## config.mk

```make
export PLATFORM = ihp-sg13g2
export DESIGN_NAME = verin_pwm_ctrl
export DESIGN_NICKNAME = d
export VERILOG_FILES = /design/src/rtl/verin_pkg.sv /design/src/rtl/verin_pwm_core.sv /design/src/rtl/verin_pwm_ctrl.sv
export SDC_FILE = /design/constraint.sdc
export NUM_CORES = 1
export LEC_CHECK = 0
export BUFFER_PORTS_ARGS = -buffer_cell sg13g2_buf_1
export CORE_MARGIN = 30
export CORE_UTILIZATION = 45
export CTS_CLUSTER_DIAMETER = 40
export DETAILED_ROUTE_END_ITERATION = 10
export GPL_TIMING_DRIVEN = 1
export HOLD_SLACK_MARGIN = 0.12
export PLACE_DENSITY = 0.75
export REMOVE_ABC_BUFFERS = 1
export SYNTH_ARGS = -nofsm -noshare
export SYNTH_HDL_FRONTEND = slang
export SYNTH_SLANG_ARGS = --single-unit
```

## constraint.sdc

```tcl
create_clock -name clk -period 1.96 [get_ports clk]
set_clock_uncertainty 0.1 [all_clocks]
set_input_delay 0.196 -clock clk [delete_from_list [all_inputs] [get_ports clk]]
set_output_delay 0.196 -clock clk [all_outputs]
set_load 0.01 [all_outputs]
```

## src/rtl/verin_pkg.sv

```systemverilog
// verin_pkg: register map, bit positions and default widths for the tiller actuator PWM block
package verin_pkg;
  localparam int PWM_W_DEF   = 16;
  localparam int ANGLE_W_DEF = 12;
  localparam int ADDR_W_DEF  = 3;
  localparam int ADDR_FREQ    = 0;
  localparam int ADDR_DUTY    = 1;
  localparam int ADDR_BUTEE_G = 2;
  localparam int ADDR_BUTEE_D = 3;
  localparam int ADDR_CTRL    = 4;
  localparam int ADDR_STATUS  = 5;
  localparam int ADDR_ANGLE   = 6;
  localparam int CTRL_EN     = 0;
  localparam int CTRL_SENS   = 1;
  localparam int CTRL_IRQ_EN = 2;
  localparam int ST_FDC_G   = 0;
  localparam int ST_FDC_D   = 1;
  localparam int ST_BLOCKED = 2;
  localparam int ST_ACTIVE  = 3;
endpackage

```

## src/rtl/verin_pwm_core.sv

```systemverilog
// verin_pwm_core: period counter, boundary-loaded shadows, duty compare and end-stop gating
module verin_pwm_core
  import verin_pkg::*;
#(
  parameter int PWM_W   = PWM_W_DEF,
  parameter int ANGLE_W = ANGLE_W_DEF
) (
  input  logic               clk,
  input  logic               reset,
  input  logic               i_en,
  input  logic [PWM_W-1:0]   i_freq,
  input  logic [PWM_W-1:0]   i_duty,
  input  logic               i_sens,
  input  logic [ANGLE_W-1:0] i_angle,
  input  logic [ANGLE_W-1:0] i_butee_g,
  input  logic [ANGLE_W-1:0] i_butee_d,
  output logic               o_pwm,
  output logic               o_sens,
  output logic               o_sens_sh,
  output logic               o_blocked,
  output logic               o_run
);
  logic [PWM_W-1:0] r_cnt, r_freq_sh, r_duty_sh;
  logic             r_sens_sh;
  logic             w_last, w_bound;
  assign o_run     = i_en & (r_freq_sh >= PWM_W'(2));
  assign w_last    = r_cnt == r_freq_sh - PWM_W'(1);
  assign w_bound   = w_last | ~o_run;
  assign o_blocked = r_sens_sh ? (i_angle >= i_butee_d) : (i_angle <= i_butee_g);
  assign o_sens_sh = r_sens_sh;
  // shadows take the post-write register values, so a write landing on a boundary opens the new period
  always_ff @(posedge clk) begin
    if (reset) begin
      r_cnt     <= '0;
      r_freq_sh <= '0;
      r_duty_sh <= '0;
      r_sens_sh <= 1'b0;
      o_pwm     <= 1'b0;
      o_sens    <= 1'b0;
    end else begin
      r_cnt  <= (o_run & ~w_last) ? r_cnt + PWM_W'(1) : '0;
      o_pwm  <= o_run & (r_cnt < r_duty_sh) & ~o_blocked;
      o_sens <= r_sens_sh;
      if (w_bound) begin
        r_freq_sh <= i_freq;
        r_duty_sh <= i_duty;
        r_sens_sh <= i_sens;
      end
    end
  end
endmodule

```

## src/rtl/verin_pwm_ctrl.sv

```systemverilog
// verin_pwm_ctrl: Avalon-MM register file, angle capture, sticky end-stop flags and irq around the PWM core
module verin_pwm_ctrl
  import verin_pkg::*;
#(
  parameter int PWM_W   = PWM_W_DEF,
  parameter int ANGLE_W = ANGLE_W_DEF,
  parameter int ADDR_W  = ADDR_W_DEF
) (
  input  logic               clk,
  input  logic               reset,
  input  logic [ADDR_W-1:0]  avs_address,
  input  logic               avs_write,
  input  logic [31:0]        avs_writedata,
  input  logic               avs_read,
  output logic [31:0]        avs_readdata,
  input  logic [ANGLE_W-1:0] angle_in,
  input  logic               angle_valid,
  output logic               pwm_out,
  output logic               sens_out,
  output logic               irq
);
  logic [PWM_W-1:0]     r_freq, r_duty, w_freq_nxt, w_duty_nxt;
  logic [ANGLE_W-1:0]   r_butee_g, r_butee_d, r_angle;
  logic [2:0]           r_ctrl, w_ctrl_nxt;
  logic [2**ADDR_W-1:0] w_we;
  logic [3:0]           w_status;
  logic [31:0]          w_rdata;
  logic r_fdc_g, r_fdc_d, w_blocked, w_run, w_sens_sh, w_set_g, w_set_d, w_clr_g, w_clr_d, w_unused;
  assign w_unused   = ^avs_writedata;
  assign w_we       = {{(2**ADDR_W-1){1'b0}}, avs_write} << avs_address;
  assign w_freq_nxt = w_we[ADDR_FREQ] ? avs_writedata[PWM_W-1:0] : r_freq;
  assign w_duty_nxt = w_we[ADDR_DUTY] ? avs_writedata[PWM_W-1:0] : r_duty;
  assign w_ctrl_nxt = w_we[ADDR_CTRL] ? avs_writedata[2:0] : r_ctrl;
  assign w_set_g    = r_ctrl[CTRL_EN] & w_blocked & ~w_sens_sh;
  assign w_set_d    = r_ctrl[CTRL_EN] & w_blocked & w_sens_sh;
  assign w_clr_g    = w_we[ADDR_STATUS] & avs_writedata[ST_FDC_G];
  assign w_clr_d    = w_we[ADDR_STATUS] & avs_writedata[ST_FDC_D];
  // blocked/active report the drive actually being cut or running, so an idle block reads 0
  always_comb begin
    w_status              = '0;
    w_status[ST_FDC_G]    = r_fdc_g;
    w_status[ST_FDC_D]    = r_fdc_d;
    w_status[ST_BLOCKED]  = r_ctrl[CTRL_EN] & w_blocked;
    w_status[ST_ACTIVE]   = w_run & ~w_blocked;
  end
  assign w_rdata = avs_address == ADDR_W'(ADDR_FREQ)    ? 32'(r_freq)    :
                   avs_address == ADDR_W'(ADDR_DUTY)    ? 32'(r_duty)    :
                   avs_address == ADDR_W'(ADDR_BUTEE_G) ? 32'(r_butee_g) :
                   avs_address == ADDR_W'(ADDR_BUTEE_D) ? 32'(r_butee_d) :
                   avs_address == ADDR_W'(ADDR_CTRL)    ? 32'(r_ctrl)    :
                   avs_address == ADDR_W'(ADDR_STATUS)  ? 32'(w_status)  :
                   avs_address == ADDR_W'(ADDR_ANGLE)   ? 32'(r_angle)   : '0;
  always_ff @(posedge clk) begin
    if (reset) begin
      r_freq       <= '0;
      r_duty       <= '0;
      r_butee_g    <= '0;
      r_butee_d    <= '0;
      r_ctrl       <= '0;
      r_angle      <= '0;
      r_fdc_g      <= 1'b0;
      r_fdc_d      <= 1'b0;
      avs_readdata <= '0;
      irq          <= 1'b0;
    end else begin
      r_freq    <= w_freq_nxt;
      r_duty    <= w_duty_nxt;
      r_ctrl    <= w_ctrl_nxt;
      r_butee_g <= w_we[ADDR_BUTEE_G] ? avs_writedata[ANGLE_W-1:0] : r_butee_g;
      r_butee_d <= w_we[ADDR_BUTEE_D] ? avs_writedata[ANGLE_W-1:0] : r_butee_d;
      r_angle   <= angle_valid ? angle_in : r_angle;
      r_fdc_g   <= w_set_g | (r_fdc_g & ~w_clr_g);
      r_fdc_d   <= w_set_d | (r_fdc_d & ~w_clr_d);
      irq       <= r_ctrl[CTRL_IRQ_EN] & (r_fdc_g | r_fdc_d);
      if (avs_read) avs_readdata <= w_rdata;
    end
  end
  verin_pwm_core #(.PWM_W(PWM_W), .ANGLE_W(ANGLE_W)) u_core (
    .clk       (clk),
    .reset     (reset),
    .i_en      (r_ctrl[CTRL_EN]),
    .i_freq    (w_freq_nxt),
    .i_duty    (w_duty_nxt),
    .i_sens    (w_ctrl_nxt[CTRL_SENS]),
    .i_angle   (r_angle),
    .i_butee_g (r_butee_g),
    .i_butee_d (r_butee_d),
    .o_pwm     (pwm_out),
    .o_sens    (sens_out),
    .o_sens_sh (w_sens_sh),
    .o_blocked (w_blocked),
    .o_run     (w_run)
  );
endmodule

```

## ihp-sg13g2_excerpts/config.mk

```make
# Excerpt of ihp-sg13g2/config.mk
# A value set with ?= is a default, which the design's own settings replace.
export DONT_USE_CELLS += \
sg13g2_lgcp_1 \
sg13g2_sighold \
sg13g2_slgcp_1 \
sg13g2_dfrbp_2
export CORE_MARGIN ?= 17.5
export PLACE_DENSITY ?= 0.65
export MIN_ROUTING_LAYER    ?= Metal2
export MAX_ROUTING_LAYER    ?= Metal5
```

## ihp-sg13g2_excerpts/tech.lef

```lef
# Excerpt of ihp-sg13g2/lef/sg13g2_tech.lef
LAYER Metal1
  TYPE ROUTING ;
  DIRECTION HORIZONTAL ;
  PITCH 0.42 ;
  WIDTH 0.16 ;
END Metal1
LAYER Metal2
  TYPE ROUTING ;
  DIRECTION VERTICAL ;
  PITCH 0.48 ;
  WIDTH 0.20 ;
END Metal2
LAYER Metal3
  TYPE ROUTING ;
  DIRECTION HORIZONTAL ;
  PITCH 0.42 ;
  WIDTH 0.20 ;
END Metal3
LAYER Metal4
  TYPE ROUTING ;
  DIRECTION VERTICAL ;
  PITCH 0.48 ;
  WIDTH 0.20 ;
END Metal4
LAYER Metal5
  TYPE ROUTING ;
  DIRECTION HORIZONTAL ;
  PITCH 0.42 ;
  WIDTH 0.20 ;
END Metal5
# Excerpt of ihp-sg13g2/lef/sg13g2_stdcell.lef
SITE CoreSite
  CLASS CORE ;
  SIZE 0.48 BY 3.78 ;
END CoreSite
```

## ihp-sg13g2_excerpts/setRC.tcl

```tcl
# Excerpt of ihp-sg13g2/setRC.tcl
# Resistance in kohm and capacitance in pF, per um of wire. Final timing uses extracted values instead.
set_layer_rc -layer Metal2 -resistance 2.53519E-03 -capacitance 1.69121E-04
set_layer_rc -layer Metal3 -resistance 1.54329E-03 -capacitance 1.82832E-04
set_layer_rc -layer Metal4 -resistance 6.31424E-04 -capacitance 1.66454E-04
set_layer_rc -layer Metal5 -resistance 6.84051E-04 -capacitance 8.57431E-05
set_wire_rc -signal -resistance 2.07259E-03 -capacitance 1.73072E-04
set_wire_rc -clock -resistance 2.48603E-03 -capacitance 1.44812E-04
```

## ihp-sg13g2_excerpts/cells.lib

```liberty
/* An excerpt, not the whole library; the values are those that the flow read. It holds, for a
   selection of cell families, the type with the most instances after synthesis of the first run. It
   also covers part of the worst setup path after synthesis of the first run. Some of that path's
   arcs have their delay table, with only the index points near the path's slews and loads. Of an
   arc's conditions, only those that set its delay on the path are kept. Everything else is left
   out. */
/* ihp-sg13g2/lib/sg13g2_stdcell_typ_1p20V_25C.lib */
library (sg13g2_stdcell_typ_1p20V_25C) {
  delay_model : table_lookup;
  capacitive_load_unit (1,pf);
  leakage_power_unit : "1pW";
  time_unit : "1ns";
  voltage_unit : "1V";
  input_threshold_pct_fall : 50;
  input_threshold_pct_rise : 50;
  nom_temperature : 25;
  nom_voltage : 1.2;
  output_threshold_pct_fall : 50;
  output_threshold_pct_rise : 50;
  slew_lower_threshold_pct_fall : 20;
  slew_lower_threshold_pct_rise : 20;
  slew_upper_threshold_pct_fall : 80;
  slew_upper_threshold_pct_rise : 80;
  operating_conditions (sg13g2_stdcell_typ_1p20V_25C) {
    process : 1;
    temperature : 25;
    voltage : 1.2;
  }
  lu_table_template (TIMING_DELAY_7x7ds1) {
    variable_1 : input_net_transition;
    variable_2 : total_output_net_capacitance;
  }
  cell (sg13g2_a21oi_1) {
    area : 9.072;
    cell_leakage_power : 114.477;
    pin (Y) {
      direction : "output";
      function : "!((A1*A2)+B1)";
      timing () {
        related_pin : "B1";
        timing_sense : negative_unate;
        timing_type : combinational;
        when : "(A1 * !A2)";
        cell_rise (TIMING_DELAY_7x7ds1) {
          index_1 ("0.0186, 0.0966");
          index_2 ("0.001, 0.0234");
          values ( \
            "0.0442518, 0.177882", \
            "0.0714742, 0.213119" \
          );
        }
      }
    }
    pin (A1) {
      direction : "input";
      capacitance : 0.00301392;
    }
    pin (A2) {
      direction : "input";
      capacitance : 0.00304949;
    }
    pin (B1) {
      direction : "input";
      capacitance : 0.00287829;
    }
  }
  cell (sg13g2_buf_1) {
    area : 7.2576;
    cell_leakage_power : 110.317;
    pin (X) {
      direction : "output";
      function : "A";
    }
    pin (A) {
      direction : "input";
      capacitance : 0.00226339;
    }
  }
  cell (sg13g2_buf_4) {
    area : 14.5152;
    pin (X) {
      direction : "output";
      function : "A";
      timing () {
        related_pin : "A";
        timing_sense : positive_unate;
        timing_type : combinational;
        cell_fall (TIMING_DELAY_7x7ds1) {
          index_1 ("0.0186, 0.0966, 0.174");
          index_2 ("0.001, 0.0936, 0.156");
          values ( \
            "0.0624446, 0.126646, 0.162059", \
            "0.0998451, 0.165055, 0.200625", \
            "0.124525, 0.191821, 0.227359" \
          );
        }
      }
    }
    pin (A) {
      direction : "input";
      capacitance : 0.00370215;
    }
  }
  cell (sg13g2_dfrbpq_1) {
    area : 48.9888;
    cell_leakage_power : 510.516;
    pin (Q) {
      direction : "output";
      function : "IQ";
      timing () {
        related_pin : "CLK";
        timing_sense : non_unate;
        timing_type : rising_edge;
        cell_fall (TIMING_DELAY_7x7ds1) {
          index_1 ("0.0186, 0.0966, 0.174");
          index_2 ("0.001, 0.0234, 0.039");
          values ( \
            "0.154285, 0.209118, 0.243731", \
            "0.191894, 0.246853, 0.281603", \
            "0.217177, 0.272107, 0.306819" \
          );
        }
      }
    }
    pin (CLK) {
      direction : "input";
      capacitance : 0.00276968;
    }
    pin (D) {
      direction : "input";
      capacitance : 0.00141962;
    }
    pin (RESET_B) {
      direction : "input";
      capacitance : 0.00508666;
    }
    ff (IQ,IQN) {
      clear : "RESET_B'";
      clocked_on : "CLK";
      next_state : "D";
    }
  }
  cell (sg13g2_mux2_1) {
    area : 18.144;
    pin (X) {
      direction : "output";
      function : "(!S*A0)+(S*A1)";
      timing () {
        related_pin : "S";
        timing_sense : negative_unate;
        timing_type : combinational;
        when : "(A0 * !A1)";
        cell_rise (TIMING_DELAY_7x7ds1) {
          index_1 ("0.0186, 0.0966");
          index_2 ("0.001, 0.0234");
          values ( \
            "0.115562, 0.184804", \
            "0.148863, 0.218209" \
          );
        }
      }
    }
    pin (A0) {
      direction : "input";
      capacitance : 0.00278055;
    }
    pin (A1) {
      direction : "input";
      capacitance : 0.00288461;
    }
    pin (S) {
      direction : "input";
      capacitance : 0.00505031;
    }
  }
  cell (sg13g2_nand2_1) {
    area : 7.2576;
    cell_leakage_power : 81.2456;
    pin (Y) {
      direction : "output";
      function : "!(A*B)";
    }
    pin (A) {
      direction : "input";
      capacitance : 0.00288593;
    }
    pin (B) {
      direction : "input";
      capacitance : 0.00297812;
    }
  }
  cell (sg13g2_nand3_1) {
    area : 9.072;
    pin (Y) {
      direction : "output";
      function : "!(A*B*C)";
      timing () {
        related_pin : "C";
        timing_sense : negative_unate;
        timing_type : combinational;
        cell_fall (TIMING_DELAY_7x7ds1) {
          index_1 ("0.0186, 0.0966");
          index_2 ("0.001, 0.0234");
          values ( \
            "0.0571511, 0.192513", \
            "0.0828929, 0.223763" \
          );
        }
      }
    }
    pin (A) {
      direction : "input";
      capacitance : 0.00287977;
    }
    pin (B) {
      direction : "input";
      capacitance : 0.00300949;
    }
    pin (C) {
      direction : "input";
      capacitance : 0.00297917;
    }
  }
  cell (sg13g2_nor2_1) {
    area : 7.2576;
    cell_leakage_power : 82.9235;
    pin (Y) {
      direction : "output";
      function : "!(A+B)";
    }
    pin (A) {
      direction : "input";
      capacitance : 0.00304068;
    }
    pin (B) {
      direction : "input";
      capacitance : 0.00291906;
    }
  }
  cell (sg13g2_nor2b_1) {
    area : 9.072;
    pin (Y) {
      direction : "output";
      function : "!(A+!B_N)";
      timing () {
        related_pin : "B_N";
        timing_sense : positive_unate;
        timing_type : combinational;
        cell_fall (TIMING_DELAY_7x7ds1) {
          index_1 ("0.0186, 0.0966, 0.174, 0.3294");
          index_2 ("0.001, 0.0234");
          values ( \
            "0.0589287, 0.112919", \
            "0.0923238, 0.147495", \
            "0.113054, 0.169206", \
            "0.141796, 0.200574" \
          );
        }
      }
    }
    pin (A) {
      direction : "input";
      capacitance : 0.00292348;
    }
    pin (B_N) {
      direction : "input";
      capacitance : 0.00226593;
    }
  }
}
```

Word-level counts from Yosys, hierarchy flattened
Cells that the tools add are included.
{"block": "totals", "reg_bits": 157}
{"block": "op_classes", "addsub": 2, "n_lt_le_gt_ge": 4, "eq_ne": 7, "shift": 1, "n_mux": 11, "bitwise_logic": 24, "reduce_logical": 2}
{"cell": "two-way mux 16 bit", "n": 4}
{"cell": "two-way mux 12 bit", "n": 5}
{"cell": "adder 16 x 1 -> 16 bit, second input constant", "n": 1}
{"cell": "equality test 16 bit", "n": 1}
{"cell": ">= comparator 16 x 2 -> 1 bit, second input constant", "n": 1}
{"cell": "< comparator 16 bit", "n": 1}
{"cell": "subtractor 16 x 1 -> 16 bit, second input constant", "n": 1}
{"cell": "bitwise AND 1 bit", "n": 13}
{"cell": ">= comparator 12 bit", "n": 1}
{"cell": "less-or-equal comparator 12 bit", "n": 1}
{"cell": "equality test 3 bit, second input constant", "n": 3}
{"cell": "NOT 1 bit", "n": 7}
{"cell": "equality test 3 x 2 -> 1 bit, second input constant", "n": 2}
{"cell": "<< shifter 1 x 3 -> 6 bit", "n": 1}
{"cell": "OR 1 bit", "n": 4}
{"cell": "equality test 3 x 1 -> 1 bit, second input constant", "n": 1}
{"cell": "zero test 3 bit", "n": 1}
{"cell": "two-way mux 2 bit", "n": 1}
{"cell": "OR reduction 2 bit", "n": 1}
{"cell": "two-way mux 1 bit", "n": 1}

Logic depth before layout (Yosys ltp)
Gate-level depths: netlist of the first run.
{"block": "depth", "word_depth": 10, "depth_mapped": 13, "depth_no_buf": 9}

Cells and area by module
From an unflattened synthesis of the first run, not the netlist that was laid out.
{"block": "hier_totals", "cells_unflattened": 920, "area_unflattened_um2": 15074.9}
{"module": "verin_pwm_ctrl", "n_inst": 1, "cells_each": 458, "area_each_um2": 8340.2}
{"module": "verin_pwm_core", "n_inst": 1, "cells_each": 462, "area_each_um2": 6734.6}

Least setup slack after synthesis of the first run
Ideal clock, no wire load.
{"block": "synth_path", "kind": "register to register", "start": "register u_core.r_freq_sh[5]", "end": "register u_core.r_duty_sh[0]", "arrival_time_ns": 1.633, "required_ns": 1.742, "slack_ns": 0.109, "path_stages_with_launch": 14, "path_buffers": 4, "period_less_slack_ns": 1.851, "path_cell_list": "dfrbpq_1 > buf_8 > or4_1 > buf_4 > nor4_1 > mux2_1 > a21oi_1 > nand3_1 > a21oi_1 > nand4_1 > nor2b_1 > buf_4 > buf_8 > mux2_1"}
{"block": "synth_via", "elab_chain_cells": 4}
{"element": "start: declaration", "line_no": "verin_pwm_core.sv:23", "source": "logic [PWM_W-1:0] r_cnt, r_freq_sh, r_duty_sh;"}
{"element": "start signal: assignment", "line_no": "verin_pwm_core.sv:45", "source": "r_freq_sh <= i_freq;"}
{"element": "branches (longest 3 deep; another with subtractor 16 x 1 -> 16 bit)"}
{"element": "OR 1 bit *", "line_no": "verin_pwm_core.sv:28", "source": "assign w_bound = w_last | ~o_run;"}
{"element": "end signal: assignment", "line_no": "verin_pwm_core.sv:46", "source": "r_duty_sh <= i_duty;"}
{"element": "end: declaration", "line_no": "verin_pwm_core.sv:23"}
Mark *: on every way between the ends.
A chain may end at the register's enable or synchronous reset.

Final worst setup path of the first run
{"block": "layout_path", "start": "register u_core.r_freq_sh[0]", "end": "register u_core.r_freq_sh[9]"}
{"block": "layout_via", "elab_chain_cells": 4}
{"element": "branches (longest 3 deep; another with subtractor 16 x 1 -> 16 bit)"}
{"element": "OR 1 bit *", "line_no": "verin_pwm_core.sv:28"}
Marks and branches as above.

The excerpt's cells in the synthesized netlist of the first run
{"lib_cell": "nand2_1", "n": 150, "total_area_um2": 1088.6}
{"lib_cell": "dfrbpq_1", "n": 141, "total_area_um2": 6907.4}
{"lib_cell": "a21oi_1", "n": 101, "total_area_um2": 916.3}
{"lib_cell": "buf_1", "n": 80, "total_area_um2": 580.6}
{"lib_cell": "nor2_1", "n": 72, "total_area_um2": 522.5}
{"lib_cell": "mux2_1", "n": 51, "total_area_um2": 925.3}
{"lib_cell": "nor2b_1", "n": 49, "total_area_um2": 444.5}
{"lib_cell": "nand3_1", "n": 16, "total_area_um2": 145.2}
{"lib_cell": "buf_4", "n": 3, "total_area_um2": 43.5}
{"lib_cell": "types not in the excerpt (24)", "n": 266, "total_area_um2": 2823.8}
{"lib_cell": "total", "n": 929, "total_area_um2": 14397.9}

Worst setup path after synthesis of the first run, arc by arc
Ideal clock, no wire load.
{"block": "synth_path_start", "kind": "register to register", "launch_clock_arrival_ns": 0.0000}
{"lib_cell": "dfrbpq_1", "arc": "CLK to Q", "edges": "rise to fall", "in_slew_ns": 0.0000, "fanout": 1, "load_pF": 0.0084, "cell_delay_ns": 0.1635}
{"lib_cell": "buf_8", "arc": "A to X", "edges": "fall to fall", "in_slew_ns": 0.0358, "fanout": 7, "load_pF": 0.0202, "cell_delay_ns": 0.0780}
{"lib_cell": "or4_1", "arc": "A to X", "edges": "fall to fall", "in_slew_ns": 0.0237, "fanout": 1, "load_pF": 0.0036, "cell_delay_ns": 0.1979}
{"lib_cell": "buf_4", "arc": "A to X", "edges": "fall to fall", "in_slew_ns": 0.0439, "fanout": 5, "load_pF": 0.0207, "cell_delay_ns": 0.0883}
{"lib_cell": "nor4_1", "arc": "C to Y", "edges": "fall to rise", "in_slew_ns": 0.0315, "fanout": 1, "load_pF": 0.0051, "cell_delay_ns": 0.1505}
{"lib_cell": "mux2_1", "arc": "S to X", "edges": "rise to fall", "in_slew_ns": 0.1520, "fanout": 1, "load_pF": 0.0030, "cell_delay_ns": 0.1932}
{"lib_cell": "a21oi_1", "arc": "A1 to Y", "edges": "fall to rise", "in_slew_ns": 0.0360, "fanout": 1, "load_pF": 0.0031, "cell_delay_ns": 0.0652}
{"lib_cell": "nand3_1", "arc": "C to Y", "edges": "rise to fall", "in_slew_ns": 0.0592, "fanout": 1, "load_pF": 0.0028, "cell_delay_ns": 0.0817}
{"lib_cell": "a21oi_1", "arc": "B1 to Y", "edges": "fall to rise", "in_slew_ns": 0.0568, "fanout": 1, "load_pF": 0.0031, "cell_delay_ns": 0.0706}
{"lib_cell": "nand4_1", "arc": "D to Y", "edges": "rise to fall", "in_slew_ns": 0.0592, "fanout": 2, "load_pF": 0.0051, "cell_delay_ns": 0.1291}
{"lib_cell": "nor2b_1", "arc": "B_N to Y", "edges": "fall to fall", "in_slew_ns": 0.0983, "fanout": 1, "load_pF": 0.0036, "cell_delay_ns": 0.0990}
{"lib_cell": "buf_4", "arc": "A to X", "edges": "fall to fall", "in_slew_ns": 0.0384, "fanout": 6, "load_pF": 0.0403, "cell_delay_ns": 0.0993}
{"lib_cell": "buf_8", "arc": "A to X", "edges": "fall to fall", "in_slew_ns": 0.0454, "fanout": 10, "load_pF": 0.0500, "cell_delay_ns": 0.0932}
{"lib_cell": "mux2_1", "arc": "S to X", "edges": "fall to rise", "in_slew_ns": 0.0349, "fanout": 1, "load_pF": 0.0014, "cell_delay_ns": 0.1238}
{"block": "synth_path_end", "arrival_time_ns": 1.6333, "required_ns": 1.7419, "slack_ns": 0.1086}

==> impl_metrics.tcl, run 1 <==
set metrics [dict create \
    final_cell_count_no_fill 1240 \
    avgSynthCellArea_um2 15.5 \
    num_rows 47 \
    seq_area_frac_synth 0.480 \
    cts_tree "built" \
    ys_ff_latch 141 \
    area_growth_pct 27.2 \
    cts_num_sinks 141 \
    grt_pass1_vias 7125 \
    initial_core_util 0.454 \
    setup_violations 0 \
    grt_setup_unrepaired "true" \
    r2r_cells 13 \
    vias_per_cell 5.63 \
    crit_path_end "u_core.r_freq_sh[9]$_SDFFE_PP0P_" \
    grt_pass1_wl_mm 47.4 \
    arrival_ps 2080 \
    io_buffers 54 \
    grt_usage 0.0705 \
    end_kind "register" \
    clkSlewWorstSetupHoldPaths_ps 30 \
    cap_violations 0 \
    grt_max_degree 17 \
    crit_path_max_fanout 6 \
    routed_wl_mm 30.6 \
    violations "fanout limit" \
    die_h_um 239 \
    status "finished, violations left" \
    timing.rr.start "u_core.r_freq_sh[0]$_SDFFE_PP0P_" \
    reg2reg_slack_ps 30 \
    timing.fmax_mhz 517 \
    fin_util 0.577 \
    period_needed_ps 1930 \
    worst-slew-pin-transition_ps 355 \
    synthCells 929 \
    hold_viol_final 0 \
    clock_latency_ps 380 \
    io_pins 87 \
    htreeDepth 5 \
    reg2reg_to "u_core.r_freq_sh[9]$_SDFFE_PP0P_" \
    drtPass1Iterations 4 \
    yosysWarnings 1 \
    critPathKind "reg2reg" \
    drv_fanout 1 \
    netlist_area_um2 14400 \
    powerDensity_nw_per_um2 436 \
    fp.dieW_um 239 \
    antenna_cells 0 \
    place.detailed.hpwl_mm 23.3 \
    report.final.slew_viol_count 0 \
    drc 0 \
    routabilityCongestion 0.508 \
    postRouteAntennaNets 0 \
    yosys_most_used_dff "dfrbpq_1" \
    p_leak_nw 941 \
    grt_antenna_before_repair 0 \
    vias 6976 \
    slew_headroom 0.858 \
    nets 1281 \
    grt.overflow.total 0 \
    tapCellCount 0 \
    drtIter0Drc 367 \
    required_ps 2110 \
    die_area_um2 57100 \
    cts_buffers 49 \
    start_kind "register" \
    hold_path.class "in2reg" \
    fp.coreArea_um2 31700 \
    dp_cells 1134 \
    wl_per_cell_um 24.7 \
    post-route-period-util 0.987 \
    crit_start "u_core.r_freq_sh[0]$_SDFFE_PP0P_" \
    cts_root_buf "buf_8" \
    cts_buffer_depth 3 \
    vdd_drop_max_mv 7.87 \
    drive_gt1_frac 0.0589 \
    synth.distinct_cells 33 \
]
==> registers in the layout (all words and copies together), names as in the netlist <==
signal / cells
avs_readdata: 16
r_duty: 16
r_freq: 16
u_core.r_cnt: 16
u_core.r_duty_sh: 16
u_core.r_freq_sh: 16
r_angle: 12
r_butee_d: 12
r_butee_g: 12
r_ctrl: 3
irq: 1
r_fdc_d: 1
r_fdc_g: 1
u_core.o_pwm: 1
u_core.o_sens: 1
u_core.o_sens_sh: 1
==> timing repair <==
| action | 4_1_cts | 5_1_grt |
|---|---|---|
| pin swaps | 2 | 7 |
| setup endpoints to repair | 32 | 43 |
| setup buffers | 1 | 4 |
| resized for setup | 9 | 16 |
| hold buffers | 39 | 0 |
| hold endpoints to repair | 102 | 0 |
==> report_power, final <==
group | internal (mW) | switching [mW]
Clock | 2.44 | 1.06
Combinational | 0.206 | 0.263
Sequential | 3.97 | 0.0337
Total | 6.62 | 1.36
==> routing by layer <==
metal   global-route usage  up-vias  wire length [um]
Metal1                   -     3662                 -
Metal2               0.176     3143             16000
Metal3               0.112      169             13500
Metal4            0.000302        2              1050
Metal5                   0        -                21
==> kinds of logic after synthesis <==
group                     count (synthesis)  share of synthesized area
and+or+nand+nor                         409                      0.237
buffers and inverters                   117                     0.0620
DFF                                     141                      0.480
AOI/OAI and AO/OA                       174                      0.118
xor gates and xnor gates                 33                     0.0333
muxes                                    53                     0.0696
other                                     2                    0.00101
==> critical path, stage by stage, from the launching register on <==
cell and delay (ps):
dfrbpq_1 170, or4_1 220, buf_8 100, nor4_2 170, buf_1 120, a21oi_2 60, a21oi_2 60, nand3_1 120
a21oi_2 80, nand4_1 140, nor2b_2 130, buf_8 110, buf_2 90, mux2_1 130
==> area by class of cell <==
type	count	area, um2
Timing Repair Buffer	184	1890
Tie cell	157	1140
Inverter	27	147
Sequential cell	141	6910
Clock buffer	49	1500
Clock inverter	13	70.8
Multi-Input combinational cell	669	6650
Fill cell	1739	13400
==> per-stage QoR <==
stage | worst slack, ps | area, um2 | power [mW] | hold WS (ps) | setup TNS (ps)
after floorplan | -743 | 14800 | 4.26 | 149 | -24540
after global placement | -113 | 15800 | 4.42 | 193 | -3220
after global routing | -97.5 | 18300 | 8.19 | 157 | -2550
after detailed placement | -156 | 15800 | 4.43 | 205 | -4370
after CTS | 7.64 | 18100 | 7.97 | 138 | 0
final | 26.0 | 18300 | 7.98 | 142 | 0
==> cells in the final DEF (no fill, tap or decap), drive strengths merged <==
cell type,count
tielo,16
mux4,2
nor2b,49
nor3,20
and4,2
nand3b,6
a221oi,5
nand3,16
nand2b,49
or4,2
xor2,13
dlygate4sd3,39
dfrbpq,141
nor2,72
or3,2
o21ai,28
a21o,9
or2,10
xnor2,20
and2,11
a22oi,31
nand4,10
nor4,8
tiehi,141
buf,194
a21oi,101
and3,2
nand2,150
mux2,51
inv,40
==> synth_stat cells, types with 3 or more instances <==
cell type    n  area, um2
xor2_1      13        189
dfrbpq_1   141       6910
or2_1       10       90.7
nand2b_1    49        445
buf_2        3       27.2
nor3_1      20        181
nand3b_1     6       76.2
buf_8        4       94.3
nand3_1     16        145
nand2_1    150       1090
nand4_1     10        109
a221oi_1     5       72.6
a21o_1       9        114
mux2_1      51        925
buf_4        3       43.5
nor4_1       7       76.2
and2_1      11       99.8
a21oi_1    101        916
xnor2_1     20        290
nor2b_1     49        445
a22oi_1     31        336
buf_1       80        581
o21ai_1     28        254
inv_1       27        147
nor2_1      72        523
==> worst min-delay path by stage <==
| stage | from | endpoint | slack, ps | cells past startpoint |
|---|---|---|---|---|
| 2_1_floorplan | reset | r_angle[0]$_SDFFE_PP0P_ | 150 | 1 |
| 3_3_place_gp | r_ctrl[2]$_SDFFE_PP0P_ | r_ctrl[2]$_SDFFE_PP0P_ | 190 | 2 |
| 3_5_place_dp | r_butee_g[1]$_SDFFE_PP0P_ | r_butee_g[1]$_SDFFE_PP0P_ | 210 | 2 |
| 4_1_cts | avs_address[2] | avs_readdata[4]$_SDFFE_PP0P_ | 140 | 4 |
| 5_1_grt | avs_address[2] | avs_readdata[4]$_SDFFE_PP0P_ | 160 | 4 |
| 6_report | avs_address[2] | avs_readdata[4]$_SDFFE_PP0P_ | 140 | 4 |
(Power assumes the default switching activity.)
==> run 2, diff against run 1 <==
- CORE_ASPECT_RATIO: unset -> 1.25
==> impl_metrics.tcl, run 2 (synthesized netlist as in run 1, its figures left out) <==
set metrics [dict create \
    place_area_um2 15900 \
    fp.dieW_um 220 \
    wl_per_cell_um 24.4 \
    crit_path_max_fanout 7 \
    grt_max_degree 17 \
    io_pins 87 \
    crit_start "u_core.r_freq_sh[1]$_SDFFE_PP0P_" \
    routabilityCongestion 0.521 \
    io_buffers 54 \
    cts_buffer_depth 3 \
    vias 7134 \
    drt-metal2-wl_mm 17.2 \
    drtPass1Iterations 5 \
    nets 1295 \
    period_needed_ps 1980 \
    layout_setup_ws_ps -15.9 \
    drv_fanout 1 \
    postRouteAntennaNets 0 \
    drive_gt1_frac 0.0614 \
    powerDensity_nw_per_um2 432 \
    cap_violations 0 \
    num_rows 52 \
    slew_headroom 0.836 \
    layout_commonest_cell "nand2_1" \
    die_area_um2 57200 \
    grt_pass1_vias 7078 \
    tapCellCount 0 \
    grt_antenna_before_repair 0 \
    status "finished, violations left" \
    cts_num_sinks 141 \
    vdd_drop_max_mv 7.63 \
    timing.rr.start "u_core.r_freq_sh[1]$_SDFFE_PP0P_" \
    clkSlewWorstSetupHoldPaths_ps 30 \
    start_kind "register" \
    critPathKind "reg2reg" \
    area_growth_pct 28.0 \
    routed_wl_mm 30.6 \
    drc 0 \
    cts_root_buf "buf_8" \
    p_leak_nw 924 \
    reg2reg_to "u_core.r_duty_sh[10]$_SDFFE_PP0P_" \
    violations "fanout limit, setup timing" \
    r2r_cells 12 \
    post-route-period-util 1.01 \
    final_cell_count_no_fill 1254 \
    cts_tree "built" \
    vias_per_cell 5.69 \
    grt.overflow.total 0 \
    grt_pass1_wl_mm 47.7 \
    layout_common_cells "nand2_1, dfrbpq_1, tiehi, buf_1, a21oi_1" \
    report.final.slew_viol_count 0 \
    die_h_um 260 \
    power.total_mw 7.95 \
    hold_path.class "in2reg" \
    antenna_cells 0 \
    metal4_length_mm 1.72 \
    required_ps 2100 \
    dp_cells 1131 \
    timing.fmax_mhz 506 \
    setup_violations 23 \
    grt_usage 0.0711 \
    drtIter0Drc 478 \
    place.detailed.hpwl_mm 23.1 \
    grt_setup_unrepaired "true" \
    clock_latency_ps 370 \
    hold_viol_final 0 \
    worst-slew-pin-transition_ps 411 \
    reg2reg_slack_ps -20 \
    htreeDepth 5 \
    route.metal3.wl_mm 11.7 \
    fp.coreArea_um2 31300 \
    end_kind "register" \
    dp_slack_ps -63.6 \
    cts_buffers 49 \
    crit_path_end "u_core.r_duty_sh[10]$_SDFFE_PP0P_" \
    arrival_ps 2120 \
    initial_core_util 0.460 \
    final_cell_area_um2 18400 \
]
==> run 2: how the worst min path moves through the flow <==
stage	from	cells after the start	end
after floorplan	reset	1	r_angle[0]$_SDFFE_PP0P_
after global placement	r_ctrl[2]$_SDFFE_PP0P_	2	r_ctrl[2]$_SDFFE_PP0P_
after detailed placement	avs_readdata[11]$_SDFFE_PP0P_	2	avs_readdata[11]$_SDFFE_PP0P_
after CTS	angle_valid	4	r_angle[7]$_SDFFE_PP0P_
after global routing	angle_valid	4	r_angle[7]$_SDFFE_PP0P_
final	angle_valid	4	r_angle[7]$_SDFFE_PP0P_
==> run 2: what timing repair did <==
action,4_1_cts,5_1_grt
endpoints found under the hold margin,104,0
gates resized for setup,9,14
cloned,0,0
hold buffers,43,0
pin swaps,6,4
setup buffers,11,8
setup endpoints to repair,31,50
==> run 2: final cells by class <==
cell class	instances	area, um2
clock buffer	49	1500
clock inverter	13	70.8
fill	1620	12900
inverter	27	147
multi-input combinational	669	6640
sequential	141	6910
tie	157	1140
timing repair buffer	198	2020
==> run 2: critical path, stage by stage, from the launching register on <==
cell      delay (ps)
dfrbpq_1         180
or4_1            270
buf_2            110
nor4_2           170
and2_2           150
a21o_1           110
o21ai_1           60
o21ai_1          100
nand4_1          130
nor2b_2          140
buf_8            110
buf_2             80
mux2_1           140
==> run 2: per-stage QoR <==
step           hold WS (ps)  TNS, ps  utilization
2_1_floorplan           149   -24540            -
3_3_place_gp            196     -218        0.506
3_5_place_dp            203    -1180        0.506
4_1_cts                 125        0        0.583
5_1_grt                 146    -3240        0.588
6_report                146     -142        0.588
==> run 2: report_power, final <==
part | switching (mW) | total, mW | internal (mW)
registers | 0.0335 | 4.01 | 3.97
clock network | 1.04 | 3.48 | 2.44
logic | 0.260 | 0.465 | 0.205
total | 1.34 | 7.95 | 6.62
==> run 2: per-layer routing <==
metal | share of wire | global-route usage | up-vias
Metal5 | 0 | 0 | -
Metal1 | - | - | 3694
Metal2 | 0.56 | 0.193 | 3203
Metal4 | 0.056 | 0.00248 | 0
Metal3 | 0.38 | 0.0982 | 237
==> run 3, diff against run 2 <==
- CORE_UTILIZATION: 45 -> 54
- CTS_BUF_LIST: unset -> sg13g2_buf_16
- PLACE_DENSITY: 0.75 -> 0.87
==> impl_metrics.tcl, run 3 (synthesized netlist as in run 1, its figures left out) <==
set metrics [dict create \
    cts_tree "built" \
    die_area_um2 50000 \
    fp.dieW_um 206 \
    timing.fmax_mhz 501 \
    cts_buffer_depth 3 \
    clock_latency_ps 290 \
    period_needed_ps 2000 \
    hold_viol_final 0 \
    wl_per_cell_um 28.8 \
    arrival_ps 2060 \
    vias 7850 \
    swShare 0.171 \
    setup_violations 19 \
    cts_num_sinks 141 \
    vdd_drop_max_mv 9.91 \
    cp_slowest_cell "or4_1" \
    p_int_mw 7.80 \
    slew_headroom 0.857 \
    worst-slew-pin-transition_ps 359 \
    tns_ps -181 \
    hold_path_depth 4 \
    routabilityCongestion 0.497 \
    num_rows 48 \
    layout_common_cells "nand2_1, dfrbpq_1, tiehi, buf_1, a21oi_1" \
    nFillCells 1052 \
    p_leak_nw 643 \
    dp_slack_ps -21.1 \
    drtIter0Drc 743 \
    cap_violations 0 \
    grt_max_degree 17 \
    hold_path.class "in2reg" \
    status "finished, violations left" \
    area_growth_pct 30.1 \
    grt_usage 0.0928 \
    io_pins 87 \
    layout_setup_ws_ps -36.0 \
    critPathKind "reg2reg" \
    htreeDepth 5 \
    drc 0 \
    initial_core_util 0.546 \
    io_buffers 54 \
    slowest_delay_ps 200 \
    r2r_cells 12 \
    drtPass1Iterations 5 \
    tapCellCount 0 \
    antenna_cells 0 \
    routed_wl_mm 35.4 \
    powerDensity_nw_per_um2 503 \
    fp.coreArea_um2 26400 \
    post-route-period-util 1.02 \
    drv_fanout 1 \
    cts_buffers 49 \
    postRouteAntennaNets 0 \
    worst-path-buf-inv 3 \
    grt_pass1_wl_mm 53.2 \
    required_ps 2020 \
    crit_path_max_fanout 8 \
    cts_root_buf "buf_16" \
    grt_setup_unrepaired "true" \
    vias_per_cell 6.40 \
    drive_gt1_frac 0.0562 \
    crit_chain "or4_1 -> buf_4 -> nor4_2 -> mux2_1 -> a21oi_1 -> nand3_1 -> a21oi_1 -> nand4_1 -> nor2b_2 -> buf_2 -> buf_8 -> mux2_1" \
    report.final.slew_viol_count 0 \
    pwr-share-seq 0.427 \
    end_kind "register" \
    die_h_um 243 \
    start_kind "register" \
    pwr-share-comb 0.049 \
    grt_pass1_vias 7353 \
    violations "fanout limit, setup timing" \
    cp.depth 12 \
    p_clk_frac 0.524 \
    nets 1268 \
    netSwitchingPower_mw 1.61 \
    clkSlewWorstSetupHoldPaths_ps 20 \
    place.detailed.hpwl_mm 22.7 \
    grt.overflow.total 0 \
    cp_top_family "simple AND/OR/NAND/NOR gates" \
    layout_commonest_cell "nand2_1" \
    grt_antenna_before_repair 0 \
]
-- run 3: layout make-up --
type                       instances  area (um2)  area share
clock buffer                      49        2220       0.119
multi-input combinational        669        6610       0.353
sequential                       141        6910       0.369
timing repair buffer             171        1630      0.0870
clock inverter                    13        70.8     0.00378
inverter                          27         147     0.00785
tie                              157        1140      0.0608
-- run 3: per-stage QoR --
step	area, um2	total power [mW]	util	hold WS [ps]	instances
after floorplan	14800	4.26	-	149	994
after global placement	15800	4.41	0.599	198	1127
after detailed placement	15800	4.42	0.599	200	1127
after CTS	18700	9.37	0.707	129	1222
after global routing	18700	9.59	0.710	121	1227
final	18700	9.41	0.710	161	1227
-- run 3: power by group through the flow --
stage | clock (mW) | combinational, mW | sequential, mW
6_report | 4.93 | 0.464 | 4.02
4_1_cts | 4.92 | 0.437 | 4.01
3_5_place_dp | 0 | 0.380 | 4.04
3_3_place_gp | 0 | 0.372 | 4.04
5_1_grt | 5.07 | 0.504 | 4.02
2_1_floorplan | 0 | 0.229 | 4.03
-- run 3: timing repair --
action | CTS | global route
setup buffers | 2 | 5
pin swaps | 2 | 3
gates resized for setup | 2 | 9
hold endpoints to repair | 72 | 0
hold buffers | 31 | 0
endpoints found under the setup margin | 28 | 46
-- run 3: worst register-to-register path, stage by stage, from the launching register on --
cell	delay, ps
dfrbpq_1	170
or4_1	210
buf_4	100
nor4_2	140
mux2_1	190
a21oi_1	80
nand3_1	100
a21oi_1	110
nand4_1	170
nor2b_2	140
buf_2	120
buf_8	100
mux2_1	160
-- run 3: worst paths after layout --
check	from	end	slack, ps
min	avs_read	avs_readdata[3]$_SDFFE_PP0P_	160
max reg2reg	u_core.r_freq_sh[8]$_SDFFE_PP0P_	u_core.r_freq_sh[3]$_SDFFE_PP0P_	-40
max	u_core.r_freq_sh[8]$_SDFFE_PP0P_	u_core.r_freq_sh[3]$_SDFFE_PP0P_	-40
min reg2reg	avs_readdata[10]$_SDFFE_PP0P_	avs_readdata[10]$_SDFFE_PP0P_	210
-- run 3: routing by layer --
layer	wire length, um	vias up	share of wire	global-route usage
Metal1	-	3632	-	-
Metal2	18200	3595	0.51	0.259
Metal3	12600	615	0.36	0.115
Metal4	4500	8	0.13	0.0150
Metal5	45	-	0.0013	0
